`src/rtl/arbitro_vc_if.sv`:
```
// arbitro_vc_if: VC-FIFO heads/flags in, pops and destination pushes out.
interface arbitro_vc_if #(parameter int DATA_WIDTH = 6);
  logic                  enable;
  logic                  mode_rr;
  logic [3:0]            vc_empty;
  logic [DATA_WIDTH-1:0] vc0_data;
  logic [DATA_WIDTH-1:0] vc1_data;
  logic [DATA_WIDTH-1:0] vc2_data;
  logic [DATA_WIDTH-1:0] vc3_data;
  logic [3:0]            d_almost_full;
  logic [3:0]            vc_pop;
  logic [3:0]            d_push;
  logic [DATA_WIDTH-1:0] data_out;
  logic [1:0]            grant_vc;
  logic [7:0]            pkt_count;
  logic                  busy;
  modport slave (
    input  enable, mode_rr, vc_empty, vc0_data, vc1_data, vc2_data, vc3_data, d_almost_full,
    output vc_pop, d_push, data_out, grant_vc, pkt_count, busy
  );
  modport master (
    output enable, mode_rr, vc_empty, vc0_data, vc1_data, vc2_data, vc3_data, d_almost_full,
    input  vc_pop, d_push, data_out, grant_vc, pkt_count, busy
  );
endinterface

```
`src/rtl/arbitro_vc.sv`:
```
// arbitro_vc: round-robin / fixed-priority drain of four VC FIFOs into four destination FIFOs.
module arbitro_vc #(parameter int DATA_WIDTH = 6) (
  input logic       clk,
  input logic       reset,
  arbitro_vc_if.slave bus
);
  logic [DATA_WIDTH-1:0] head [4];
  logic [3:0]            elig;
  logic [1:0]            base;
  logic [1:0]            g;
  logic                  found;
  logic [1:0]            ptr;
  logic [3:0]            d_push_q;
  logic [DATA_WIDTH-1:0] data_q;
  logic [1:0]            grant_q;
  logic [7:0]            count_q;
  // reset also gates eligibility so nothing is popped while the FIFOs are being cleared
  always_comb begin
    head[0] = bus.vc0_data;
    head[1] = bus.vc1_data;
    head[2] = bus.vc2_data;
    head[3] = bus.vc3_data;
    for (int i = 0; i < 4; i++)
      elig[i] = !reset && bus.enable && !bus.vc_empty[i] && !bus.d_almost_full[head[i][DATA_WIDTH-1:DATA_WIDTH-2]];
    base  = bus.mode_rr ? ptr : 2'd0;
    found = 1'b0;
    g     = 2'd0;
    for (int k = 0; k < 4; k++)
      if (!found && elig[base + 2'(k)]) begin
        found = 1'b1;
        g     = base + 2'(k);
      end
  end
  always_ff @(posedge clk) begin
    if (reset) begin
      d_push_q <= '0;
      data_q   <= '0;
      grant_q  <= '0;
      count_q  <= '0;
      ptr      <= '0;
    end else begin
      d_push_q <= found ? 4'b0001 << head[g][DATA_WIDTH-1:DATA_WIDTH-2] : 4'b0000;
      if (found) begin
        data_q  <= head[g];
        grant_q <= g;
        count_q <= count_q + 8'd1;
        if (bus.mode_rr) ptr <= g + 2'd1;
      end
    end
  end
  assign bus.vc_pop    = found ? 4'b0001 << g : 4'b0000;
  assign bus.d_push    = d_push_q;
  assign bus.data_out  = data_q;
  assign bus.grant_vc  = grant_q;
  assign bus.pkt_count = count_q;
  assign bus.busy      = (|bus.vc_pop) || (|d_push_q);
endmodule
```
`src/flat_wrapper.sv`:
```
// flat-port wrapper written by rule: the top's interface ports become plain ports
module arbitro_vc_flat 
#(parameter int DATA_WIDTH = 6)
  (clk, reset, bus_enable, bus_mode_rr, bus_vc_empty, bus_vc0_data, bus_vc1_data, bus_vc2_data, bus_vc3_data, bus_d_almost_full, bus_vc_pop, bus_d_push, bus_data_out, bus_grant_vc, bus_pkt_count, bus_busy);
  arbitro_vc_if #(.DATA_WIDTH(DATA_WIDTH)) bus_i ();
  input logic clk;
  input logic reset;
  input wire logic [$bits(bus_i.enable)-1:0] bus_enable;
  input wire logic [$bits(bus_i.mode_rr)-1:0] bus_mode_rr;
  input wire logic [$bits(bus_i.vc_empty)-1:0] bus_vc_empty;
  input wire logic [$bits(bus_i.vc0_data)-1:0] bus_vc0_data;
  input wire logic [$bits(bus_i.vc1_data)-1:0] bus_vc1_data;
  input wire logic [$bits(bus_i.vc2_data)-1:0] bus_vc2_data;
  input wire logic [$bits(bus_i.vc3_data)-1:0] bus_vc3_data;
  input wire logic [$bits(bus_i.d_almost_full)-1:0] bus_d_almost_full;
  output wire logic [$bits(bus_i.vc_pop)-1:0] bus_vc_pop;
  output wire logic [$bits(bus_i.d_push)-1:0] bus_d_push;
  output wire logic [$bits(bus_i.data_out)-1:0] bus_data_out;
  output wire logic [$bits(bus_i.grant_vc)-1:0] bus_grant_vc;
  output wire logic [$bits(bus_i.pkt_count)-1:0] bus_pkt_count;
  output wire logic [$bits(bus_i.busy)-1:0] bus_busy;
  assign bus_i.enable = bus_enable;
  assign bus_i.mode_rr = bus_mode_rr;
  assign bus_i.vc_empty = bus_vc_empty;
  assign bus_i.vc0_data = bus_vc0_data;
  assign bus_i.vc1_data = bus_vc1_data;
  assign bus_i.vc2_data = bus_vc2_data;
  assign bus_i.vc3_data = bus_vc3_data;
  assign bus_i.d_almost_full = bus_d_almost_full;
  assign bus_vc_pop = bus_i.vc_pop;
  assign bus_d_push = bus_i.d_push;
  assign bus_data_out = bus_i.data_out;
  assign bus_grant_vc = bus_i.grant_vc;
  assign bus_pkt_count = bus_i.pkt_count;
  assign bus_busy = bus_i.busy;
  arbitro_vc #(.DATA_WIDTH(DATA_WIDTH)) u_core (.clk(clk), .reset(reset), .bus(bus_i));
endmodule
```
`config.mk`:
```
export PLATFORM = ihp-sg13g2
export DESIGN_NAME = arbitro_vc_flat
export DESIGN_NICKNAME = d
export VERILOG_FILES = /design/src/rtl/arbitro_vc_if.sv /design/src/rtl/arbitro_vc.sv /design/src/flat_wrapper.sv
export SDC_FILE = /design/constraint.sdc
export NUM_CORES = 1
export LEC_CHECK = 0
export BUFFER_PORTS_ARGS = -buffer_cell sg13g2_buf_2
export CELL_PAD_IN_SITES_DETAIL_PLACEMENT = 1
export CELL_PAD_IN_SITES_GLOBAL_PLACEMENT = 1
export CORE_MARGIN = 17
export CORE_UTILIZATION = 40
export CTS_CLUSTER_SIZE = 4
export DETAILED_ROUTE_END_ITERATION = 6
export GPL_TIMING_DRIVEN = 1
export HOLD_SLACK_MARGIN = 0.03
export PLACE_DENSITY_LB_ADDON = 0.15
export SLEW_MARGIN = 10
export SYNTH_ARGS = -nofsm -noshare
export SYNTH_HDL_FRONTEND = slang
export SYNTH_SLANG_ARGS = --single-unit
```
`constraint.sdc`:
```
create_clock -name clk -period 3.04 [get_ports clk]
set_input_delay 0.456 -clock clk [delete_from_list [all_inputs] [get_ports clk]]
set_output_delay 0.456 -clock clk [all_outputs]
set_load 0.01 [all_outputs]
```
==> results.md, run 1 <==
- Run status: completed
- Setup-failing EPs final: 0
- Via-per-instance ratio: 5.37
- CP startpoint kind: input pin
- Die width: 118 um
- Sum of buffers and inverters on the critical path: 4
- Final Hold Viols: 0
- Reg2reg end: u_core.bus.d_push[0]
- Max-cap violation count: 0
- Setup Skew: 1.80 ps
- # rows: 21
- Routed wl Metal3: 2440 um
- Pins Over Slew Limit: 0
- Internal cell power: 0.557 mW
- TritonCTS clock tree: built
- Gr usage total: 6.52%
- Final setup margin: 765 ps
- Worst skew pair latency: 190 ps
- Max-fanout violation count: 0
- Core Area: 0.00663 mm2
- WL Metal4: 37 um
- Placed Area: 0.00351 mm2
- Root buf cell: buf_4
- Diodes inserted: 0
- Multi-input logic area: 0.00164 mm2
- Final Cycle Share: 74.8%
- Port Buffer Count: 60
- Initial Util: 42.5%
- Kind of critical path: input pin to output port
- Post-route cell area: 0.00360 mm2
- TritonCTS Buffers: 5
- Hold buffer count at cts: 0
- Drt wl/cell: 24.4 um
- Final GP Congestion: 0.469
- Share of layout cells above drive strength 1: 27.3%
- Wl on Metal2: 3860 um
- RSZ-0062 raised after global routing: no
- VDD IR-drop max: 0.00105 V
- Leak: 178 nW
- Area Growth Syn to Fin: 27.7%
- Synth area leaders: dfrbpq_1 (38%), mux4_1 (8.1%), mux2_1 (7.7%), nor2_1 (4.6%), nand2_1 (3.6%)
- Clock share of power: 17.9%
- DRT Wirelength: 6340 um
- Reg2reg setup slack: 1260 ps
- Worst-Margin Slew: 356 ps
- Hold_sp: u_core.bus.grant_vc[0]
- Dpl ws: 691 ps
- CTS H-tree depth: 2
- Most used flip-flop cell after synthesis: dfrbpq_1
- Post-CTS setup buffers: 0
- Min-delay worst type: flop to flop
- Total placed cells including tap cells: 253
- Hold depth: 2
- Io pins: 61
- Post-Syn Area per Cell: 16.6 um2
- # fillers: 488
- Post-synth top area cell: dfrbpq_1
- Die height: 118 um
- GRT overflow: 0
- Combinational Power Share: 20.9%
- Worst Path Arrival: 1820 ps
- Number of global-route vias before repair: 1,520
- DR pass1 iterations: 4
- Synth unique cells: 35
- Worst Reg-to-Reg Cells: 9
- Crit path max fanout: 8
- Top delay family on crit path: compound AO/OA/AOI/OAI gates
- Minimum clock period: 2270 ps
- Tapcell count: 0
- Sequential cell area: 0.00108 mm2
- Number of nets with antenna violations after routing: 0
- Top cell type's share of synthesized area: 38.3%
- Initial antenna violation count: 0
- Fin Setup TNS: 0 ps
- Post-route insts no fill: 260
- Clock transition at path regs: 40 ps
- Die area: 0.0139 mm2
- Crit path launch: reset
- Switching power: 0.143 mW
- Seq cells post-synth: 22
- Synth warnings: 1
- Post-DP HPWL: 5380 um
- Top-count cell post-synth: dfrbpq_1
- First-pass GRT wire length: 10,100 um
- Sink Count: 22
- Post-synthesis sequential area ratio: 38.3%
- Crit. End Element: output port
- Slew HR: 85.8%
- Number of gates resized after cts: 0
- Post-synth top cells: dfrbpq_1 (22), nor2_1 (18), nand2_1 (14), mux2_1 (12), o21ai_1 (10)
- Final nets: 296
- Area of the mapped netlist: 0.00282 mm2
- CP cell instances: buf_2 -> nand2b_2 -> buf_1 -> nor3_1 -> o21ai_1 -> a221oi_1 -> o21ai_1 -> inv_4 -> nor3_1 -> buf_2
- Pwr Density: 195 mW/mm2
- DRC viols: 0
- Cell count after synthesis: 170
- Vias: 1,395
- Hold Slack: 310 ps
- Worst path slowest cell: nor3_1
- CTS Buffer Depth: 2
- Hold path endpoint: u_core.bus.grant_vc[0]
- Max frequency: 440 MHz
- CP max stage delay: 220 ps
- Largest net degree at the start of global routing: 9
- Part of the power in registers: 61.3%
- Origin of the critical flop-to-flop path: u_core.ptr[0]
- Initial DRC count: 90
- CP required: 2580 ps
- Switching fraction of total power: 20.4%
-- how the worst max path moves through the flow --
stage / endpoint / slack (ps) / cells after the start
2_1_floorplan: bus_vc_pop[2] / 1090 / 8
3_3_place_gp: u_core.bus.d_push[0] / 720 / 11
3_5_place_dp: u_core.bus.d_push[0] / 690 / 11
4_1_cts: bus_vc_pop[0] / 750 / 10
5_1_grt: bus_vc_pop[0] / 620 / 10
6_report: bus_vc_pop[0] / 770 / 10
-- worst reg2reg max path: stages (launching register included) --
cell and delay, ps:
dfrbpq_1 250, xor2_1 130, nand2_1 90, o21ai_1 100, a221oi_1 100, o21ai_1 250, buf_1 240, mux2_1 260
nor4_1 150, or2_1 100
-- registers in the layout, indices dropped and copies added, names as in the netlist --
signal / cells
u_core.bus.pkt_count: 8
u_core.bus.d_push: 4
u_core.bus.data_out: 6
u_core.bus.grant_vc: 2
u_core.ptr: 2
-- metrics by stage --
step / util, % / power (mW)
2_1_floorplan: - / 0.522
3_3_place_gp: 53.0 / 0.580
3_5_place_dp: 53.0 / 0.581
4_1_cts: 54.2 / 0.708
5_1_grt: 54.2 / 0.735
6_report: 54.2 / 0.700
-- per-layer routing --
layer / vias up / share of wire (%) / GRT usage [%]
Metal4: 0 / 0.58 / 0
Metal5: - / 0 / 0
Metal2: 596 / 61 / 18.1
Metal1: 793 / - / -
Metal3: 6 / 38 / 9.10
-- kinds of logic (layout without fill, tap and decap cells) --
group                     count (synthesis)  in the layout  share of synthesized area [%]
and+or+nand+nor                          82             82                           27.4
AOI/OAI and AO/OA                        27             27                           9.98
DFF                                      22             22                           38.3
muxes                                    18             18                           15.9
xor gates and xnor gates                 10             10                           5.15
buffers and inverters                    10             79                           3.09
other                                     1             22                          0.258
-- layout by cell type (no fill, tap or decap), types with 2 or more instances in the layout --
master / count
nor2b_1: 5
buf_2: 60
xor2_1: 7
mux4_1: 6
a221oi_1: 3
buf_1: 9
or4_1: 2
and2_1: 2
and4_1: 2
o21ai_1: 10
nor4_1: 2
mux2_1: 12
inv_1: 4
or3_1: 4
tiehi: 22
nor2_1: 18
a22oi_1: 2
or2_1: 3
buf_4: 5
nand2b_1: 5
nand2_1: 14
a21oi_1: 8
nand3_1: 9
nor3_1: 6
a21o_1: 3
dfrbpq_1: 22
xnor2_1: 3
nand3b_1: 4
-- layout make-up --
cell class | instances | share of cell area, %
Clock buffer | 5 | 2.02
Tie cell | 22 | 4.44
Multi-Input combinational cell | 137 | 45.7
Inverter | 3 | 0.605
Timing Repair Buffer | 69 | 17.0
Sequential cell | 22 | 30.0
Clock inverter | 2 | 0.303
-- power groups by stage --
stage | registers, mW | logic (mW) | clock network (mW)
3_3_place_gp | 0.434 | 0.146 | 0
5_1_grt | 0.430 | 0.162 | 0.142
2_1_floorplan | 0.437 | 0.0857 | 0
4_1_cts | 0.429 | 0.148 | 0.131
3_5_place_dp | 0.434 | 0.147 | 0
6_report | 0.429 | 0.146 | 0.125
No activity file was read; power rests on OpenSTA's default activity.
==> run 2, diff against run 1 <==
==> constraint.sdc (replaced) <==
create_clock -name clk -period 2.3 [get_ports clk]
set_input_delay 0.345 -clock clk [delete_from_list [all_inputs] [get_ports clk]]
set_output_delay 0.345 -clock clk [all_outputs]
set_load 0.01 [all_outputs]
==> results.md, run 2 (synthesis results as in run 1) <==
- Switching fraction of total power: 20.5%
- Hold depth: 2
- Setup Skew: 3.94 ps
- Crit path max fanout: 8
- Worst Path Arrival: 1650 ps
- Hold_sp: u_core.bus.grant_vc[0]
- Pwr Density: 255 mW/mm2
- Initial antenna violation count: 0
- Initial Util: 42.5%
- Origin of the critical flop-to-flop path: u_core.ptr[0]
- Worst path slowest cell: or4_1
- Part of the power in registers: 60.7%
- Worst Reg-to-Reg Cells: 10
- First-pass GRT wire length: 9930 um
- Hold path endpoint: u_core.bus.grant_vc[0]
- Combinational Power Share: 21.4%
- Top delay family on crit path: simple AND/OR/NAND/NOR gates
- VDD IR-drop max: 0.00151 V
- Share of layout cells above drive strength 1: 27.2%
- Final Cycle Share: 86.8%
- RSZ-0062 raised after global routing: no
- Final GP Congestion: 0.473
- # rows: 21
- DR pass1 iterations: 4
- Wl on Metal2: 3780 um
- Worst skew pair latency: 190 ps
- Post-route cell area: 0.00365 mm2
- Kind of critical path: input pin to output port
- Reg2reg setup slack: 680 ps
- Initial DRC count: 70
- Largest net degree at the start of global routing: 9
- Run status: completed
- Sink Count: 22
- Final nets: 301
- Gr usage total: 6.47%
- Max-cap violation count: 0
- Core Area: 0.00663 mm2
- Tapcell count: 0
- Slew HR: 84.5%
- Largest register FFs: 8
- Min-delay worst type: flop to flop
- # fillers: 477
- Die width: 118 um
- Io pins: 61
- Vias: 1,449
- Max-fanout violation count: 0
- Pins Over Slew Limit: 0
- Fin Setup TNS: 0 ps
- Clock share of power: 17.8%
- DRC viols: 0
- Setup-failing EPs final: 0
- Minimum clock period: 2000 ps
- GRT overflow: 0
- WL Metal4: 49 um
- TritonCTS Buffers: 5
- Port Buffer Count: 60
- CTS Buffer Depth: 2
- Leak: 176 nW
- Internal cell power: 0.741 mW
- Routed wl Metal3: 2500 um
- Post-DP HPWL: 5280 um
- Worst-Margin Slew: 389 ps
- CTS H-tree depth: 2
- Number of global-route vias before repair: 1,562
- CP startpoint kind: input pin
- Max frequency: 501 MHz
- Commonest non-fill, non-tap cell in the layout: buf_2
- Via-per-instance ratio: 5.47
- Die height: 118 um
- Area Growth Syn to Fin: 29.6%
- Commonest cells after routing, fill and taps aside: buf_2 (60), dfrbpq_1 (22), tiehi (22), nor2_1 (18), nand2_1 (14)
- CP required: 1960 ps
- Placed Area: 0.00352 mm2
- Sum of buffers and inverters on the critical path: 4
- Drt wl/cell: 23.9 um
- Diodes inserted: 0
- Number of nets with antenna violations after routing: 0
- DRT Wirelength: 6320 um
- Reg2reg end: u_core.bus.d_push[0]
- TritonCTS clock tree: built
- Crit. End Element: output port
- CP max stage delay: 210 ps
- CP cell instances: buf_2 -> nand2b_2 -> or4_1 -> a221oi_1 -> a221oi_1 -> o21ai_1 -> buf_8 -> inv_4 -> nor3_1 -> buf_2
- Final Hold Viols: 0
- Switching power: 0.191 mW
- Die area: 0.0139 mm2
- Clock transition at path regs: 50 ps
- Hold Slack: 301 ps
- Root buf cell: buf_4
==> run 2: changes by cell type in the layout (fill, tap and decap cells not counted) <==
cell	before	now
buf_1	9	13
buf_8	0	1
==> run 2: worst max-delay path by stage <==
| stage | startpoint | endpoint | slack (ps) | depth (start not counted) |
|---|---|---|---|---|
| 2_1_floorplan | reset | bus_vc_pop[2] | 570 | 8 |
| 3_3_place_gp | reset | bus_vc_pop[0] | 170 | 9 |
| 3_5_place_dp | bus_vc2_data[4] | bus_vc_pop[0] | 90 | 9 |
| 4_1_cts | bus_vc2_data[4] | bus_vc_pop[0] | 90 | 9 |
| 5_1_grt | reset | bus_vc_pop[3] | 160 | 10 |
| 6_report | reset | bus_vc_pop[0] | 300 | 10 |
==> run 2: area by class of cell <==
type	instances	area, um2	share of cell area (%)
multi-input combinational	137	1640	45.1
sequential	22	1080	29.5
timing repair buffer	74	662	18.2
tie	22	160	4.38
clock buffer	5	72.6	1.99
inverter	3	21.8	0.597
clock inverter	2	10.9	0.298
==> run 2: power groups by stage <==
| stage | sequential, mW | clock, mW | combinational, mW |
|---|---|---|---|
| finish | 0.566 | 0.166 | 0.200 |
| detailed placement | 0.573 | 0 | 0.196 |
| floorplan | 0.577 | 0 | 0.113 |
| CTS | 0.566 | 0.173 | 0.197 |
| global placement | 0.573 | 0 | 0.194 |
| global route | 0.568 | 0.189 | 0.220 |
==> run 2: routing by layer <==
layer	GRT usage, %	part of all wire, %	vias up
Metal1	-	-	804
Metal2	18.0	60	639
Metal3	8.97	39	6
Metal4	0	0.77	0
Metal5	0	0	-
==> run 2: tightest hold or removal path, cell delays in order (launching register included) <==
cell	delay, ps
dfrbpq_1	180
nand2_1	30
a21oi_1	50
==> run 2: stage by stage <==
stage | total power [mW] | util [%] | setup WS, ps | std cells
after floorplan | 0.690 | - | 574 | 191
after global placement | 0.767 | 53.1 | 167 | 254
after detailed placement | 0.769 | 53.1 | 91.5 | 254
after CTS | 0.936 | 54.4 | 88.9 | 261
after global routing | 0.977 | 55.0 | 160 | 265
final | 0.932 | 55.0 | 304 | 265
==> run 2: repair_timing <==
item / 4_1_cts / 5_1_grt
resized for setup: 0 / 0
setup endpoints to repair: 0 / 2
setup buffers: 0 / 4
hold buffers: 0 / 0
==> run 3, diff against run 2 <==
--- a/config.mk
+++ b/config.mk
@@ -5,11 +5,12 @@
 export SDC_FILE = /design/constraint.sdc
 export NUM_CORES = 1
 export LEC_CHECK = 0
+export ABC_AREA = 1
 export BUFFER_PORTS_ARGS = -buffer_cell sg13g2_buf_2
 export CELL_PAD_IN_SITES_DETAIL_PLACEMENT = 1
 export CELL_PAD_IN_SITES_GLOBAL_PLACEMENT = 1
 export CORE_MARGIN = 17
-export CORE_UTILIZATION = 40
+export CORE_UTILIZATION = 38
 export CTS_CLUSTER_SIZE = 4
 export DETAILED_ROUTE_END_ITERATION = 6
 export GPL_TIMING_DRIVEN = 1
==> results.md, run 3 <==
- Worst path slowest cell: nor2_2
- Switching fraction of total power: 24.3%
- Pins Over Slew Limit: 0
- Combinational Power Share: 24.4%
- Initial DRC count: 104
- VDD IR-drop max: 0.00230 V
- Post-synth top cells: nand2_1 (53), nand3_1 (32), nor2_1 (32), inv_1 (25), dfrbpq_1 (22)
- Total chip power: 0.970 mW
- Kind of critical path: input pin to output port
- Area Growth Syn to Fin: 27.2%
- DR pass1 iterations: 4
- # rows: 22
- GRT overflow: 0
- Largest register FFs: 8
- WL Metal4: 74 um
- Commonest cells after routing, fill and taps aside: buf_2 (60), nand2_1 (53), nor2_1 (32), nand3_1 (32), inv_1 (27)
- Gr usage total: 6.80%
- CTS H-tree depth: 2
- Routed wl Metal3: 3100 um
- Setup Skew: 4.27 ps
- Hold buffer count at cts: 0
- Port Buffer Count: 60
- Top cell type's share of synthesized area: 36.7%
- Synth area leaders: dfrbpq_1 (37%), nand2_1 (13%), nand3_1 (9.9%), nor2_1 (7.9%), nand2_2 (5.2%)
- Root buf cell: buf_4
- Worst-Margin Slew: 211 ps
- Top-count cell post-synth: nand2_1
- Max-fanout violation count: 0
- CTS Buffer Depth: 2
- Final nets: 371
- Drt wl/cell: 21.9 um
- TritonCTS Buffers: 5
- Initial Util: 40.4%
- Worst skew pair latency: 190 ps
- Hold_sp: u_core.bus.grant_vc[0]
- Share of layout cells above drive strength 1: 28.4%
- Fin Setup TNS: 0 ps
- Crit. End Element: output port
- Pwr Density: 260 mW/mm2
- Highest routing layer actually used: Metal4
- Diodes inserted: 0
- Most used cell, CP: nor2_2
- DRC viols: 0
- Switching power: 0.236 mW
- First-pass GRT wire length: 11,300 um
- Origin of the critical flop-to-flop path: u_core.ptr[0]
- CP required: 1960 ps
- Run status: completed
- Synth warnings: 1
- Sink Count: 22
- Cell count after synthesis: 243
- Post-Syn Area per Cell: 12.1 um2
- Largest net degree at the start of global routing: 9
- Die area: 0.0149 mm2
- Tapcell count: 0
- Core Area: 0.00726 mm2
- Post-synth top area cell: dfrbpq_1
- Post-route insts no fill: 335
- Area of the mapped netlist: 0.00294 mm2
- Leak: 197 nW
- Final Hold Viols: 0
- Die width: 122 um
- Part of the power in registers: 58.3%
- Worst Path Arrival: 1690 ps
- Number of global-route vias before repair: 1,827
- Setup-failing EPs final: 0
- Io pins: 61
- Clock share of power: 17.3%
- Total placed cells including tap cells: 328
- Max-cap violation count: 0
- CP cell instances: buf_2 -> inv_8 -> nand3b_1 -> a21oi_1 -> nand3_1 -> nand2_1 -> nor2_2 -> nor2_2 -> nand2_2 -> nor2_1 -> a21oi_2 -> nor2_2 -> buf_2
- Hold Slack: 314 ps
- Crit path max fanout: 8
- Wl on Metal2: 4180 um
- Post-DP HPWL: 6380 um
- Synth unique cells: 23
- Minimum clock period: 2030 ps
- CP startpoint kind: input pin
- Slew HR: 91.6%
- CP max stage delay: 210 ps
- Crit path launch: reset
- Clock transition at path regs: 40 ps
- Internal cell power: 0.734 mW
- Seq cells post-synth: 22
- Post-synthesis sequential area ratio: 36.7%
- Max frequency: 492 MHz
- RSZ-0062 raised after global routing: no
- Die height: 122 um
- Commonest non-fill, non-tap cell in the layout: buf_2
- Most used flip-flop cell after synthesis: dfrbpq_1
- Via-per-instance ratio: 5.13
- DRT Wirelength: 7350 um
- # fillers: 592
- Final GP Congestion: 0.469
- Post-CTS setup buffers: 0
- Number of nets with antenna violations after routing: 0
- Final Cycle Share: 88.4%
- Initial antenna violation count: 0
- Number of gates resized after cts: 0
- Vias: 1,717
- Min-delay worst type: flop to flop
- TritonCTS clock tree: built
## run 3: per-stage QoR
step | cell area, um2 | worst slack [ps] | utilization [%]
after global placement | 3650 | 261 | 50.3
after detailed placement | 3650 | 275 | 50.3
after CTS | 3740 | 277 | 51.4
after global routing | 3740 | 76.4 | 51.4
final | 3740 | 268 | 51.4
after floorplan | 3090 | 719 | -
## run 3: layout make-up
type / instances / area (um2) / area share, %
Multi-Input combinational cell: 189 / 1650 / 44.1
Clock buffer: 5 / 72.6 / 1.94
Sequential cell: 22 / 1080 / 28.8
Timing Repair Buffer: 67 / 595 / 15.9
Tie cell: 22 / 160 / 4.27
Inverter: 28 / 172 / 4.61
Clock inverter: 2 / 10.9 / 0.291
## run 3: worst max-delay path: cells and delay by family
kind | cells | cell delay, ps
and+or+nand+nor | 8 | 830
AOI/OAI and AO/OA | 2 | 260
buffers and inverters | 3 | 260
## run 3: routing by layer
metal | vias up | global-route usage [%]
Metal1 | 962 | -
Metal2 | 745 | 17.4
Metal3 | 10 | 10.6
Metal4 | 0 | 0
Metal5 | - | 0
## run 3: worst paths after layout
kind,cells after the start,endpoint,slack [ps]
worst min-delay path,2,u_core.bus.grant_vc[0],310
worst min register to register,2,u_core.bus.grant_vc[0],310
worst max register to register,14,u_core.bus.pkt_count[7],620
worst max-delay path,13,bus_vc_pop[3],270
## run 3: power groups by stage
stage          sequential (mW)  clock (mW)  combinational [mW]
6_report                 0.566       0.168               0.236
3_3_place_gp             0.572           0               0.234
5_1_grt                  0.568       0.187               0.268
2_1_floorplan            0.576           0               0.139
4_1_cts                  0.566       0.171               0.240
3_5_place_dp             0.573           0               0.239
## run 3: cell families after synthesis
kind of cell    Yosys count  share of synthesized area, %
flops                    22                          36.7
simple gates            167                          48.5
compound gates           22                          7.66
buf+inv                  31                          6.92
other cells               1                         0.247
